## config.mk

```make
export PLATFORM = asap7
export DESIGN_NAME = keccak_byte_feeder
export DESIGN_NICKNAME = d
export VERILOG_FILES = /design/src/rtl/keccak_feeder_pkg.sv /design/src/rtl/keccak_byte_packer.sv /design/src/rtl/keccak_byte_feeder.sv
export SDC_FILE = /design/constraint.sdc
export NUM_CORES = 1
export LEC_CHECK = 0
export ABC_AREA = 1
export BUFFER_PORTS_ARGS = -buffer_cell BUFx2_ASAP7_75t_R
export CORE_MARGIN = 2
export CORE_UTILIZATION = 55
export CORNER = TC
export DETAILED_ROUTE_END_ITERATION = 10
export PLACE_DENSITY = 0.82
export SYNTH_ARGS = -nofsm -noshare
export SYNTH_HDL_FRONTEND = slang
export SYNTH_SLANG_ARGS = --single-unit
```

## constraint.sdc

```tcl
# times in ps, capacitances in fF
create_clock -name clk -period 460 [get_ports clk]
set_input_delay 92 -clock clk [delete_from_list [all_inputs] [get_ports clk]]
set_output_delay 92 -clock clk [all_outputs]
set_load 5 [all_outputs]
```

## src/rtl/keccak_feeder_pkg.sv

```systemverilog
// Shared types and constants for the keccak byte feeder.
package keccak_feeder_pkg;

    localparam int WORD_BYTES = 8;
    localparam int BYTE_NUM_W = 3;
    localparam int CNT_W      = 4;

    typedef enum logic [2:0] {
        ST_FILL,
        ST_EMIT,
        ST_EMIT_FULL_THEN_EMPTY,
        ST_EMIT_LAST,
        ST_DONE
    } state_e;

    // Place a byte into its big-endian lane; lane 0 is bits [63:56].
    function automatic logic [8*WORD_BYTES-1:0] merge_lane(
        input logic [8*WORD_BYTES-1:0] word,
        input logic [7:0]              data_byte,
        input logic [CNT_W-1:0]        lane
    );
        logic [8*WORD_BYTES-1:0] merged;
        merged = word;
        merged[8*(WORD_BYTES-1-int'(lane)) +: 8] = data_byte;
        return merged;
    endfunction

endpackage

```

## src/rtl/keccak_byte_packer.sv

```systemverilog
// Assembly register and lane counter; packs bytes big-endian into a word.
module keccak_byte_packer
    import keccak_feeder_pkg::*;
(
    input  logic                    clk,
    input  logic                    reset,
    input  logic                    accept,
    input  logic                    clear,
    input  logic [7:0]              data_byte,
    output logic [8*WORD_BYTES-1:0] word,
    output logic [CNT_W-1:0]        count
);

    logic [8*WORD_BYTES-1:0] asm_q;
    logic [CNT_W-1:0]        cnt_q;

    // word includes the byte being accepted this cycle so the top can latch a
    // completed word on the same edge.
    always_comb begin
        word  = accept ? merge_lane(asm_q, data_byte, cnt_q) : asm_q;
        count = cnt_q;
    end

    // NOTE: sequential state uses non-blocking assignments only, so every
    // register samples the pre-edge values of the others.
    // NOTE: the assembly register is reset and cleared because the zero-fill of
    // a short final word relies on unused lanes already being zero.
    always_ff @(posedge clk or negedge reset) begin
        if (!reset) begin
            asm_q <= '0;
            cnt_q <= '0;
        end else if (clear) begin
            asm_q <= '0;
            cnt_q <= '0;
        end else if (accept) begin
            asm_q <= word;
            cnt_q <= cnt_q + 1'b1;
        end
    end

endmodule

```

## src/rtl/keccak_byte_feeder.sv

```systemverilog
// Byte-stream front end for the 64-bit keccak core: packs, hands off, pads.
// Optional macro KECCAK_FEEDER_LEN_CNT_EN adds the msg_len byte counter.
module keccak_byte_feeder
    import keccak_feeder_pkg::*;
#(
    parameter int LEN_W = 16
) (
    input  logic                    clk,
    input  logic                    reset,
    input  logic                    clear,
    input  logic [7:0]              s_data,
    input  logic                    s_valid,
    input  logic                    s_last,
    output logic                    s_ready,
    output logic [8*WORD_BYTES-1:0] k_in,
    output logic                    k_in_ready,
    output logic                    k_is_last,
    output logic [BYTE_NUM_W-1:0]   k_byte_num,
    input  logic                    k_buffer_full,
    output logic                    done
`ifdef KECCAK_FEEDER_LEN_CNT_EN
    ,
    output logic [LEN_W-1:0]        msg_len
`endif
);

    if (LEN_W < 4) begin : g_len_w_check
        $error("keccak_byte_feeder: LEN_W must be at least 4");
    end

    state_e                  state_q, state_d;
    logic [8*WORD_BYTES-1:0] k_in_q, k_in_d;
    logic                    k_is_last_q, k_is_last_d;
    logic [BYTE_NUM_W-1:0]   k_byte_num_q, k_byte_num_d;

    logic                    accept;
    logic                    consume;
    logic                    pk_clear;
    logic [8*WORD_BYTES-1:0] pk_word;
    logic [CNT_W-1:0]        pk_count;
    logic [CNT_W-1:0]        new_count;

    // Handshake outputs decode the registered state only, so k_buffer_full
    // never reaches an output combinationally.
    assign s_ready    = (state_q == ST_FILL);
    assign k_in_ready = (state_q == ST_EMIT) || (state_q == ST_EMIT_FULL_THEN_EMPTY)
                     || (state_q == ST_EMIT_LAST);
    assign done       = (state_q == ST_DONE);
    assign k_in       = k_in_q;
    assign k_is_last  = k_is_last_q;
    assign k_byte_num = k_byte_num_q;

    assign accept    = s_valid && s_ready;
    assign consume   = k_in_ready && !k_buffer_full;
    assign new_count = pk_count + 1'b1;

    keccak_byte_packer u_packer (
        .clk       (clk),
        .reset     (reset),
        .accept    (accept),
        .clear     (pk_clear),
        .data_byte (s_data),
        .word      (pk_word),
        .count     (pk_count)
    );

    // NOTE: every always_comb output gets a default first so no path through
    // the case statement can infer a latch.
    always_comb begin
        state_d      = state_q;
        k_in_d       = k_in_q;
        k_is_last_d  = k_is_last_q;
        k_byte_num_d = k_byte_num_q;
        pk_clear     = 1'b0;
        unique case (state_q)
            ST_FILL: begin
                if (accept && (s_last || new_count == CNT_W'(WORD_BYTES))) begin
                    pk_clear     = 1'b1;
                    k_in_d       = pk_word;
                    k_is_last_d  = 1'b0;
                    k_byte_num_d = '0;
                    if (!s_last) begin
                        state_d = ST_EMIT;
                    end else if (new_count == CNT_W'(WORD_BYTES)) begin
                        state_d = ST_EMIT_FULL_THEN_EMPTY;
                    end else begin
                        k_is_last_d  = 1'b1;
                        k_byte_num_d = new_count[BYTE_NUM_W-1:0];
                        state_d      = ST_EMIT_LAST;
                    end
                end
            end
            ST_EMIT: begin
                if (consume) state_d = ST_FILL;
            end
            ST_EMIT_FULL_THEN_EMPTY: begin
                // The padder needs an empty terminating word after a whole-word message.
                if (consume) begin
                    k_in_d       = '0;
                    k_is_last_d  = 1'b1;
                    k_byte_num_d = '0;
                    state_d      = ST_EMIT_LAST;
                end
            end
            ST_EMIT_LAST: begin
                if (consume) state_d = ST_DONE;
            end
            ST_DONE: begin
                if (clear) begin
                    pk_clear = 1'b1;
                    state_d  = ST_FILL;
                end
            end
            default: state_d = ST_FILL;
        endcase
    end

    always_ff @(posedge clk or negedge reset) begin
        if (!reset) begin
            state_q      <= ST_FILL;
            k_in_q       <= '0;
            k_is_last_q  <= 1'b0;
            k_byte_num_q <= '0;
        end else begin
            state_q      <= state_d;
            k_in_q       <= k_in_d;
            k_is_last_q  <= k_is_last_d;
            k_byte_num_q <= k_byte_num_d;
        end
    end

`ifdef KECCAK_FEEDER_LEN_CNT_EN
    logic [LEN_W-1:0] len_q;

    always_ff @(posedge clk or negedge reset) begin
        if (!reset) begin
            len_q <= '0;
        end else if (done && clear) begin
            len_q <= '0;
        end else if (accept && (len_q != {LEN_W{1'b1}})) begin
            len_q <= len_q + 1'b1;
        end
    end

    assign msg_len = len_q;
`endif

endmodule

```

# Yosys cells after proc, flatten, opt, wreduce, memory -nomap -nowiden
# Cells that the tools add are included.
# classes
add_sub_neg	3
eq_ne	10
n_shift	2
muxes	29
n_reduce_logical	12
# op_table
operator	n
two-way mux 64 bit	5
case mux 64 bit (2 select lines)	1
bitwise mux 64 bit	1
variable shift 8 x 33 -> 64 bit (first input constant)	1
variable part select 8 x 33 -> 64 bit	1
negation 32 -> 33 bit	1
two-way mux 3 bit	8
case mux 3 bit (5 select lines)	1
two-way mux 4 bit	2
inequality test 2 bit (second input constant)	4
two-way mux 1 bit	7
== test 3 x 2 -> 1 bit (second input constant)	2
case mux 3 bit (2 select lines)	1
AND reduction 5 bit	1
subtractor 3 x 4 -> 5 bit (first input constant)	1
adder 4 x 1 -> 4 bit (second input constant)	1
== test 4 bit (second input constant)	1
case mux 1 bit (2 select lines)	2
nonzero test 2 bit	2
== test 3 x 1 -> 1 bit (second input constant)	1
== test 3 bit (second input constant)	1
logical AND 1 bit	3
zero test 3 bit	1
logical OR 1 bit	3
4 further kinds	4
# totals
register_bits	139
input_bits	14
out_inout_bits	71
word_cells	62

# Longest topological paths before layout
# Gate-level depths: netlist of the first run.
# logic_depth
ltp_word	7
ltp_mapped	9
mapped_depth_nobuf	7

# By module
# Synthesis of the first run repeated with hierarchy kept, for this count alone.
# hier_totals
hier_cells	930
hier_area_um2	130.097
# modules_own_cells
module	instances	cells_per_inst	area_per_inst_um2	seq_area_each_um2
keccak_byte_feeder	1	494	71.369	26.915
keccak_byte_packer	1	436	58.728	25.777

# Least setup slack after synthesis of the first run
# OpenSTA, ideal clock, no wires.
# synth_timing
path_kind	in2reg
startpoint	input port s_valid
endpoint	register k_in_q[40], in the netlist k_in[40]
setup_time_ps	26.7
t_arrival_ps	277.5
t_required_ps	433.3
slack_ps	155.8
cell_stages	7
n_path_buf	1
path_cell_list	INVx1 > NOR3x2 > NAND2x2 > BUFx12f > OAI21x1 > OAI21x1 > OAI21x1
# synth_via
elab_chain_cells	4
elab_cells_between_ends	7
classes_between	eq/ne (1); mux (3); reduce/logical (3)
# synth_rtl
element	line_no	text
start, declared	keccak_byte_feeder.sv:12	input logic s_valid,
logical AND 1 bit (*)	keccak_byte_feeder.sv:53	assign accept = s_valid && s_ready;
two-way mux 64 bit / logical AND 1 bit (equally long branches)	keccak_byte_packer.sv:20, keccak_byte_feeder.sv:77	
two-way mux 64 bit / inequality test 2 x 1 -> 1 bit (equally long branches)	--	
case mux 64 bit (2 select lines) / AND reduction 3 bit (equally long branches)	--	
end signal, assigned	keccak_byte_feeder.sv:126	k_in_q <= k_in_d;
end, declared	keccak_byte_feeder.sv:32	logic [8*WORD_BYTES-1:0] k_in_q, k_in_d;
# Mark *: on every way between the ends. The rest lies on a longest branch, timed or not. The select of a mux whose other input is x is not followed.
# A chain may end at the register's enable or synchronous reset.

# Worst setup path after layout of the first run
# layout_timing
startpoint	register u_packer.cnt_q[0], in the netlist u_packer.count[0]
endpoint	register k_in_q[33], in the netlist k_in[33]
# layout_via
elab_chain_cells	7
elab_cells_between_ends	14
classes_between	add/sub (3); eq/ne (2); shift (2); mux (4); reduce/logical (3)
# layout_rtl
element	line_no	text
start, declared	keccak_byte_packer.sv:15	logic [CNT_W-1:0] cnt_q;
start signal, assigned	keccak_byte_packer.sv:37	cnt_q <= cnt_q + 1'b1;
subtractor 3 x 4 -> 5 bit	keccak_feeder_pkg.sv:24	merged[8*(WORD_BYTES-1-int'(lane)) +: 8] = data_byte;
negation 32 -> 33 bit	keccak_feeder_pkg.sv:24	
variable part select 8 x 33 -> 64 bit / variable shift 8 x 33 -> 64 bit (equally long branches)	keccak_feeder_pkg.sv:24	
bitwise mux 64 bit	keccak_feeder_pkg.sv:24	
two-way mux 64 bit	keccak_byte_packer.sv:20	word = accept ? merge_lane(asm_q, data_byte, cnt_q) : asm_q;
two-way mux 64 bit	keccak_byte_feeder.sv:77	if (accept && (s_last || new_count == CNT_W'(WORD_BYTES))) begin
case mux 64 bit (2 select lines)	keccak_byte_feeder.sv:75	unique case (state_q)
# Several ways; a longest one is shown, not always the timed one. The select of a mux whose other input is x is not followed.

==> results of run 1 <==
==> registers in the layout, summed over array words and instances (netlist names) <==
name / cells
k_in: 64
u_packer.asm_q: 64
u_packer.count: 4
k_byte_num: 3
state_q: 3
k_is_last: 1
==> routing by layer <==
metal / GRT usage / vias up
M1: - / 2610
M7: 0 / -
M2: 0.189 / 4041
M5: 0.0238 / 0
M3: 0.160 / 475
M6: 0 / 0
M4: 0.0274 / 56
==> power breakdown <==
part	internal (W)	switching [W]
logic	0.000171	0.000506
registers	0.000361	0.0000503
clock network	0.000212	0.000145
total	0.000743	0.000701
==> placed cells by master (no fill, tap or decap), drive strengths merged <==
cell         n
NAND2       46
AOI21       43
OA21         1
XOR2         3
NAND3       15
AND2         3
DFFASRHQN  139
AO21         5
AND3         1
NOR3        11
INV        100
TIEHI      139
OR2          1
OAI22        3
OAI21      172
XNOR2        1
AND4         2
OR3          5
NOR2       144
BUF        121
==> final cells by class <==
cell class / count / area [sq um]
clock buffer: 24 / 4.61
clock inverter: 8 / 0.642
fill: 1026 / 70.2
inverter: 92 / 4.10
multi-input combinational: 456 / 49.6
sequential: 139 / 52.7
tap: 104 / 3.03
tie: 139 / 6.08
timing repair buffer: 97 / 7.64
==> path summary, 6_finish.rpt <==
path | startpoint | slack (ps) | cells past startpoint | end
setup reg to reg | u_packer.count[0]$_DFFE_PN0P_ | 82 | 7 | k_in[33]$_DFFE_PN0P_
max in group asynchronous | reset | 284 | 2 | u_packer.asm_q[26]$_DFFE_PN0P_
hold reg to reg | k_in[26]$_DFFE_PN0P_ | 57 | 1 | k_in[26]$_DFFE_PN0P_
min in group clk | clear | 39 | 3 | state_q[2]$_DFFE_PN0P_
hold / removal | reset | 31 | 2 | k_in[21]$_DFFE_PN0P_
setup / recovery | u_packer.count[0]$_DFFE_PN0P_ | 82 | 7 | k_in[33]$_DFFE_PN0P_
==> cell families after synthesis <==
logic type	after synthesis
XOR/XNOR	4
buffers and inverters	145
AO/OA/AOI/OAI	224
AND/OR/NAND/NOR	228
other	1
flip-flops	139
==> synth_stat cells (all sizes together) <==
master / number
TIEHI: 1
AO21: 5
OA21: 1
DFFASRHQN: 139
OAI22: 3
AOI21: 43
AND4: 2
OAI21: 172
OR2: 1
NAND3: 15
XOR2: 3
BUF: 53
INV: 92
NAND2: 46
XNOR2: 1
OR3: 5
AND3: 1
AND2: 3
NOR2: 144
NOR3: 11
==> critical path, stage by stage (launching register included) <==
cell and delay [ps]:
DFFASRHQNx1 103, NOR2x2 40, NAND2x1 32, OAI21x1 22
AOI21x1 29, BUFx3 67, OAI21x1 26, OAI21x1 12
==> metrics by stage <==
step | setup WS (ps) | power (W)
floorplan | 156 | 0.00102
global placement | 96.7 | 0.00109
detailed placement | 94.2 | 0.00110
CTS | 89.2 | 0.00145
global route | 73.4 | 0.00149
finish | 82.2 | 0.00144
==> run summary, run 1 <==
Simple-gate area share of the yosys netlist: 0.206. The largest total area in the synthesized netlist belongs to DFFASRHQNx1. The overall overflow remaining after global route was 0; the wire length of the first global-routing pass was 3.46 mm. The post-synthesis share of cell area spent on xor and xnor gates was 0.00575; the total of max-cap violations was 0. Synthesis instantiated 30 different standard cells from the library. Before antenna repair, the detailed router went through 4 iterations. The finished layout holds 1059 standard cells, fillers aside. The number of levels in the clock H-tree is 4. The tools report the core occupancy in the finished layout as 0.647. The tools report the placeable core area as 199 sq um. By area, the combinational part of the netlist is dominated by compound AO/OA/AOI/OAI gates. The floorplan has 52 rows. The run gives 0.561 as the initial cell density of the core. The via count of the first global-routing pass was 6461; the flip-flop and latch count after synthesis was 139.

Hold is met by 31.5 ps. The number of top-level pins came out at 85. The total routing usage reported by global routing was 0.0815. In the routed design, unresolved DRC markers number 0.

Summed over all failing endpoints, the final setup total negative slack is 0 ps. The longest clock path from root to sink contains 2 buffers. Element type at the critical path end: a flip-flop. The placed wire-length estimate is 1.49 mm. The actual transition at the worst max-transition pin is 424 ps, and the iteration-0 DRC count of the detailed router is 238. In the final routing, the length of wire on M2 measures 778 um. The die outline height is 18.2 um, and the final count of hold timing violations is 0. Dividing the detail-routed wire length by the instance count gives 2.04 um.

After clock tree synthesis, the flow added hold-fix buffers numbering 0. By area the synthesized netlist is led by DFFASRHQNx1 47%, OAI21x1 18%, NOR2x1 11%. Setup repair after global routing left no endpoint under its margin. Critical-path maximum fanout: 32.

The number of nets in the final layout is 956. The fraction of layout cells with a size suffix above 1 is 0.163. The tools report the total non-filler cell area in the finished layout as 128 sq um. The relative max-transition margin came out at -0.323. The analysis attributes to cell leakage a power of 87.6 nW. Required arrival time at the worst endpoint: 517 ps. The tools report the total wire length after detailed routing as 2.16 mm. For the sequential cell area fraction in the yosys report, the log shows 0.472. Including well taps, the total number of placed cells is 1027. The highest metal layer carrying signal wires in the routed design is M5. The clock sink count is 139. The tightest min-delay check is of the in -> async type. The count of nets left with antenna violations once routing finished came out at 0. The type of the setup path with the least slack is reg -> reg. The maximum ir drop on the vdd rail was 4.39 mV; the clock-pin slew of the registers on the worst-case setup and hold paths was 15 ps.

Setup violations remaining at the end of the flow were counted as 0. For the synthesized instance count, the log shows 741. The routed design uses 1.06 mm of M3 wire. The total via count in the routed design was 7182; the time the final worst path needs with I/O delays and setup was 378 ps.

CTS placed an instance of BUFx4 at the clock tree root. Across the routed clock network, the largest skew measured is 5.09 ps. The tools report the count of synthesis-stage warnings from yosys as 1. The total power per unit cell area was 11200 nW/um^2; the summed instance area of the synthesized netlist was 112 sq um. Number of max-slew violations in the final report: 87. The fraction of synthesized cell area taken by the top area cell type was 0.472; the critical path arrival was 435 ps. The tools report the insertion delay to the later sink of the worst-skew pair as 84 ps. The count of buffers added on input and output ports is 84. TritonCTS built the clock tree. The number of antenna diodes in the final layout is 0. The adder-cell share of the synthesized area was 0. The ratio of final minimum period to clock period was 0.821; the synthesized area per cell was 0.151 sq um. The run finished, with violations left. The fraction of the mapped netlist area in compound gates was 0.234; the amount of wire on M4 after detailed routing was 259 um.

In this run the horizontal extent of the chip is 18.2 um. Based on the critical path, the design can be clocked at up to 2.65 GHz. Using the TritonRoute via totals, the vias-per-cell ratio works out to 6.78. The worst setup path is launched from a flip-flop.

In this run the cell area measured after placement is 123 sq um. The setup fix buffers added after clock tree synthesis is 0. The checks that failed: slew limit. Counting the buffers created by CTS gives 17. Entering global routing, the biggest net connects 140 pins. The tools report the weighted congestion at the end of routability-driven global placement as 0.583. Once the clock tree was built, the resizer swapped 0 gates to a different size. The die covers 333 sq um. From synthesis to final layout, the design area changed by 15.2%.
(Power assumes the default switching activity.)
==> inputs of run 2 (changes only) <==
--- a/config.mk
+++ b/config.mk
@@ -5,7 +5,7 @@
 export SDC_FILE = /design/constraint.sdc
 export NUM_CORES = 1
 export LEC_CHECK = 0
-export ABC_AREA = 1
+export ABC_AREA = 0
 export BUFFER_PORTS_ARGS = -buffer_cell BUFx2_ASAP7_75t_R
 export CORE_MARGIN = 2
 export CORE_UTILIZATION = 55
==> constraint.sdc (replaced) <==
# times in ps, capacitances in fF
create_clock -name clk -period 400 [get_ports clk]
set_input_delay 80 -clock clk [delete_from_list [all_inputs] [get_ports clk]]
set_output_delay 80 -clock clk [all_outputs]
set_load 5 [all_outputs]
==> run summary, run 2 <==
The flow ran to the end, and the final reports show no timing, DRC or antenna violations. After synthesis, the largest family of logic cells by area is compound AO/OA/AOI/OAI gates. The worst setup path is launched from a flip-flop. Die outline height: 17.5 um (-4.3%). DFFASRHQNx1 is the most common cell in the netlist. For the sum of negative setup slack, the log shows 0 ps (unchanged).

The number of distinct standard cells referenced by the synthesized netlist was 37 (+23%). The share of synthesized registers carrying an async set or reset is 1.00 (unchanged). The delay contributed by the slowest stage of the critical path was 88 ps (-15 ps). After detailed routing, no signal wire sits above M5. The synthesized area per cell was 0.151 sq um (+0.32%); the number of nets in the final layout was 878 (-8.2%). The fraction of the mapped netlist area in compound gates came out at 0.221 (-0.0124). The tools report the total routing usage reported by global routing as 0.0841 (+0.00261). The logs give 139 (unchanged) for the clock sink count and 83.1 nW (-5.1%) for the static leakage.

Compared with the post-synthesis result, the final layout area differs by 16.5%. The simple-gate area share of the yosys netlist was 0.142 (-0.0632); the wire length of the first global-routing pass was 3.31 mm (-4.5%). The post-synthesis share of cell area spent on xor and xnor gates was 0.00322 (-0.00253); the final count of hold timing violations was 0 (unchanged). Critical-path maximum fanout: 59 (+84%). The tools report the element type at the critical path end as a flip-flop. The count of synthesis-stage warnings from yosys is 1 (unchanged), and the via density per instance is 7.06 (+4.1%). The sequential cell area fraction in the yosys report is 0.529 (+0.0563). The run gives 2.09 mm (-3.3%) as the total wire length after detailed routing.

For the number of levels in the clock H-tree, the log shows 4 (unchanged). The run gives 2.68 GHz (+1.4%) as the maximum frequency from static timing analysis. Among all stages on the critical path, the largest delay is contributed by AND4x1. The worst hold path belongs to the class in -> async. The run gives 447 ps (+12 ps) as the critical path arrival. The fraction of synthesized cell area taken by the top area cell type was 0.529 (+0.0563). Setup repair after global routing left no endpoint under its margin. The iteration-0 DRC count of the detailed router was 282 (+18%); the post-route antenna net violation count was 0 (unchanged). The number of DRC violations after detailed routing was 0 (unchanged). The placed wire-length estimate is 1.45 mm (-2.3%), and the largest net degree at the start of global routing is 60 (-57%). The placeable core area was 177 sq um (-11%); the amount of wire on M4 after detailed routing was 285 um (+10%). Hold-fix buffer count after cts: 0 (unchanged).

The run gives 0 (unchanged) as the total of max-cap violations. Counting instances in the post-synthesis netlist gives the leading cell types as 139 x DFFASRHQNx1, 117 x INVx1, 89 x AO32x1. The adder-cell share of the synthesized area works out to 0 (unchanged). The number of I/O port buffers is 84 (unchanged), and the number of CTS-inserted buffers is 17 (unchanged).

The layout filler cell count was 923 (-10%). The tools report the capturing point of the worst reg2reg path as k_in[42]$_DFFE_PN0P_. The synthesized instance count is 660 (-11%). The tools report the total via count in the routed design as 6883 (-4.2%).

The overall overflow remaining after global route was 0 (unchanged). The type of the setup path with the least slack is reg -> reg. The summed instance area of the synthesized netlist was 99.7 sq um (-11%); the setup fix buffers added after clock tree synthesis was 0 (unchanged).

The tools report the startpoint of the most critical register-to-register path as state_q[0]$_DFFE_PN0P_. Among cell families on the critical path, the largest total delay comes from compound AO/OA/AOI/OAI gates. Number of max-slew violations in the final report: 0 (-100%). The fraction of layout cells with a size suffix above 1 is 0.229 (+0.0658). The cell at the root of the clock tree was BUFx4. The total power per unit cell area is 10300 nW/um^2 (-8.6%).

Number of cells on the worst reg-to-reg path: 5 (-2). The logs give 4 (unchanged) for the first-pass detailed-route iteration total and 0.00119 W (-17%) for the total design power. Initial cell density of the core: 0.562 (+0.00102). By area the synthesized netlist is led by DFFASRHQNx1 53%, AO32x1 10%, NOR2x1 5.4%. The synthesized design spends more area on one cell type than any other, namely DFFASRHQNx1.

The routed length per instance is 2.14 um (+5.0%), and the insertion delay to the later sink of the worst-skew pair is 84 ps (about the same). The via count of the first global-routing pass is 6206 (-3.9%). For the M2 routed wirelength after detailed routing, the log shows 720 um (-7.5%). The setup slack of the worst register-to-register path is 27 ps (-55 ps). The count of final setup violators came out at 0 (unchanged). The total non-filler cell area in the finished layout is 116 sq um (-9.6%), and the clock-pin slew of the registers on the worst-case setup and hold paths is 16 ps (about the same). The tools report the cell area after placement as 111 sq um (-9.8%).

In the layout the commonest cells are 139 x DFFASRHQNx1, 139 x TIEHIx1, 117 x INVx1, 89 x AO32x1, 84 x BUFx2. The total of cells resized after clock tree synthesis came out at 0 (unchanged). Walking the worst path, the cells encountered are AND4x1, AO31x2, OAI21x1, BUFx3, AO32x1. The clock tree skew after final layout is 5.77 ps (+0.677 ps), and the total die area is 305 sq um (-8.4%). The number of buffers on the longest clock path came out at 2 (unchanged). TritonCTS built the clock tree. Number of top-level pins: 85 (unchanged).

M3 wire length: 1.03 mm (-2.6%). The actual transition at the worst max-transition pin was 161 ps (-263 ps). The number of placement rows came out at 49 (-5.8%). The antenna cell count came out at 0 (unchanged). The relative max-transition margin was 0.498 (+0.822); the critical path buffer and inverter count was 1 (unchanged).

The floorplan die width was 17.5 um (-4.3%); the weighted congestion at the end of routability-driven global placement was 0.564 (-3.2%). The required arrival time at the worst endpoint is 475 ps (-43 ps). Maximum ir drop on the vdd rail: 3.93 mV (-10%). The time the final worst path needs with I/O delays and setup came out at 373 ps (-5.16 ps).

For this run, the leading register cell type out of synthesis is DFFASRHQNx1. The ratio of final minimum period to clock period is 0.932 (+0.110). The flip-flop and latch count after synthesis works out to 139 (unchanged).
## run 2: changes by cell type after synthesis, moves of 14 or more
cell	change
OAI21x1	-164
AO32x1	+89
NOR2x1	-80
AO21x1	+51
AOI21x1	-41
INVx1	+28
OR2x2	+26
OA21x2	+14
## run 2: cell type report
class	count	area, sq um	area share
multi-input combinational	348	36.6	0.315
timing repair buffer	101	7.76	0.0668
tie	139	6.08	0.0524
tap	98	2.86	0.0246
clock buffer	22	4.17	0.0359
sequential	139	52.7	0.454
inverter	118	5.19	0.0447
clock inverter	10	0.773	0.00666
## run 2: worst max path at each step
stage | from | end | depth (start not counted)
after floorplan | state_q[1]$_DFFE_PN0P_ | u_packer.asm_q[56]$_DFFE_PN0P_ | 8
after global placement | s_valid | u_packer.asm_q[22]$_DFFE_PN0P_ | 5
after detailed placement | s_valid | u_packer.asm_q[17]$_DFFE_PN0P_ | 5
after CTS | state_q[0]$_DFFE_PN0P_ | s_ready | 4
after global routing | state_q[0]$_DFFE_PN0P_ | s_ready | 4
final | state_q[0]$_DFFE_PN0P_ | k_in[42]$_DFFE_PN0P_ | 5
## run 2: power breakdown
| group | total [W] | internal (W) | switching [W] |
|---|---|---|---|
| logic | 0.000449 | 0.000147 | 0.000301 |
| clock network | 0.000388 | 0.000222 | 0.000166 |
| registers | 0.000356 | 0.000321 | 0.0000351 |
## run 2: per-layer routing
layer  vias up  global-route usage
M1        2522                   -
M6           0                   0
M2        3784               0.196
M4          62              0.0319
M7           -                   0
M5           0              0.0206
M3         515               0.164
## run 2: cells by family (layout without fill, tap and decap cells)
kind of cell	after synthesis	count (layout)
AOI/OAI and AO/OA	198	198
buffers and inverters	172	251
and+or+nand+nor	148	148
DFF	139	139
xor gates and xnor gates	2	2
other	1	139
## run 2: per-stage QoR
stage          instances  hold slack [ps]   util  setup WS (ps)
2_1_floorplan        798             54.1      -           99.2
3_3_place_gp         943             55.2  0.627           37.4
3_5_place_dp         943             56.3  0.627           33.4
4_1_cts              975             17.9  0.655           33.9
5_1_grt              975             12.5  0.655           21.2
6_report             975             15.3  0.655           27.3
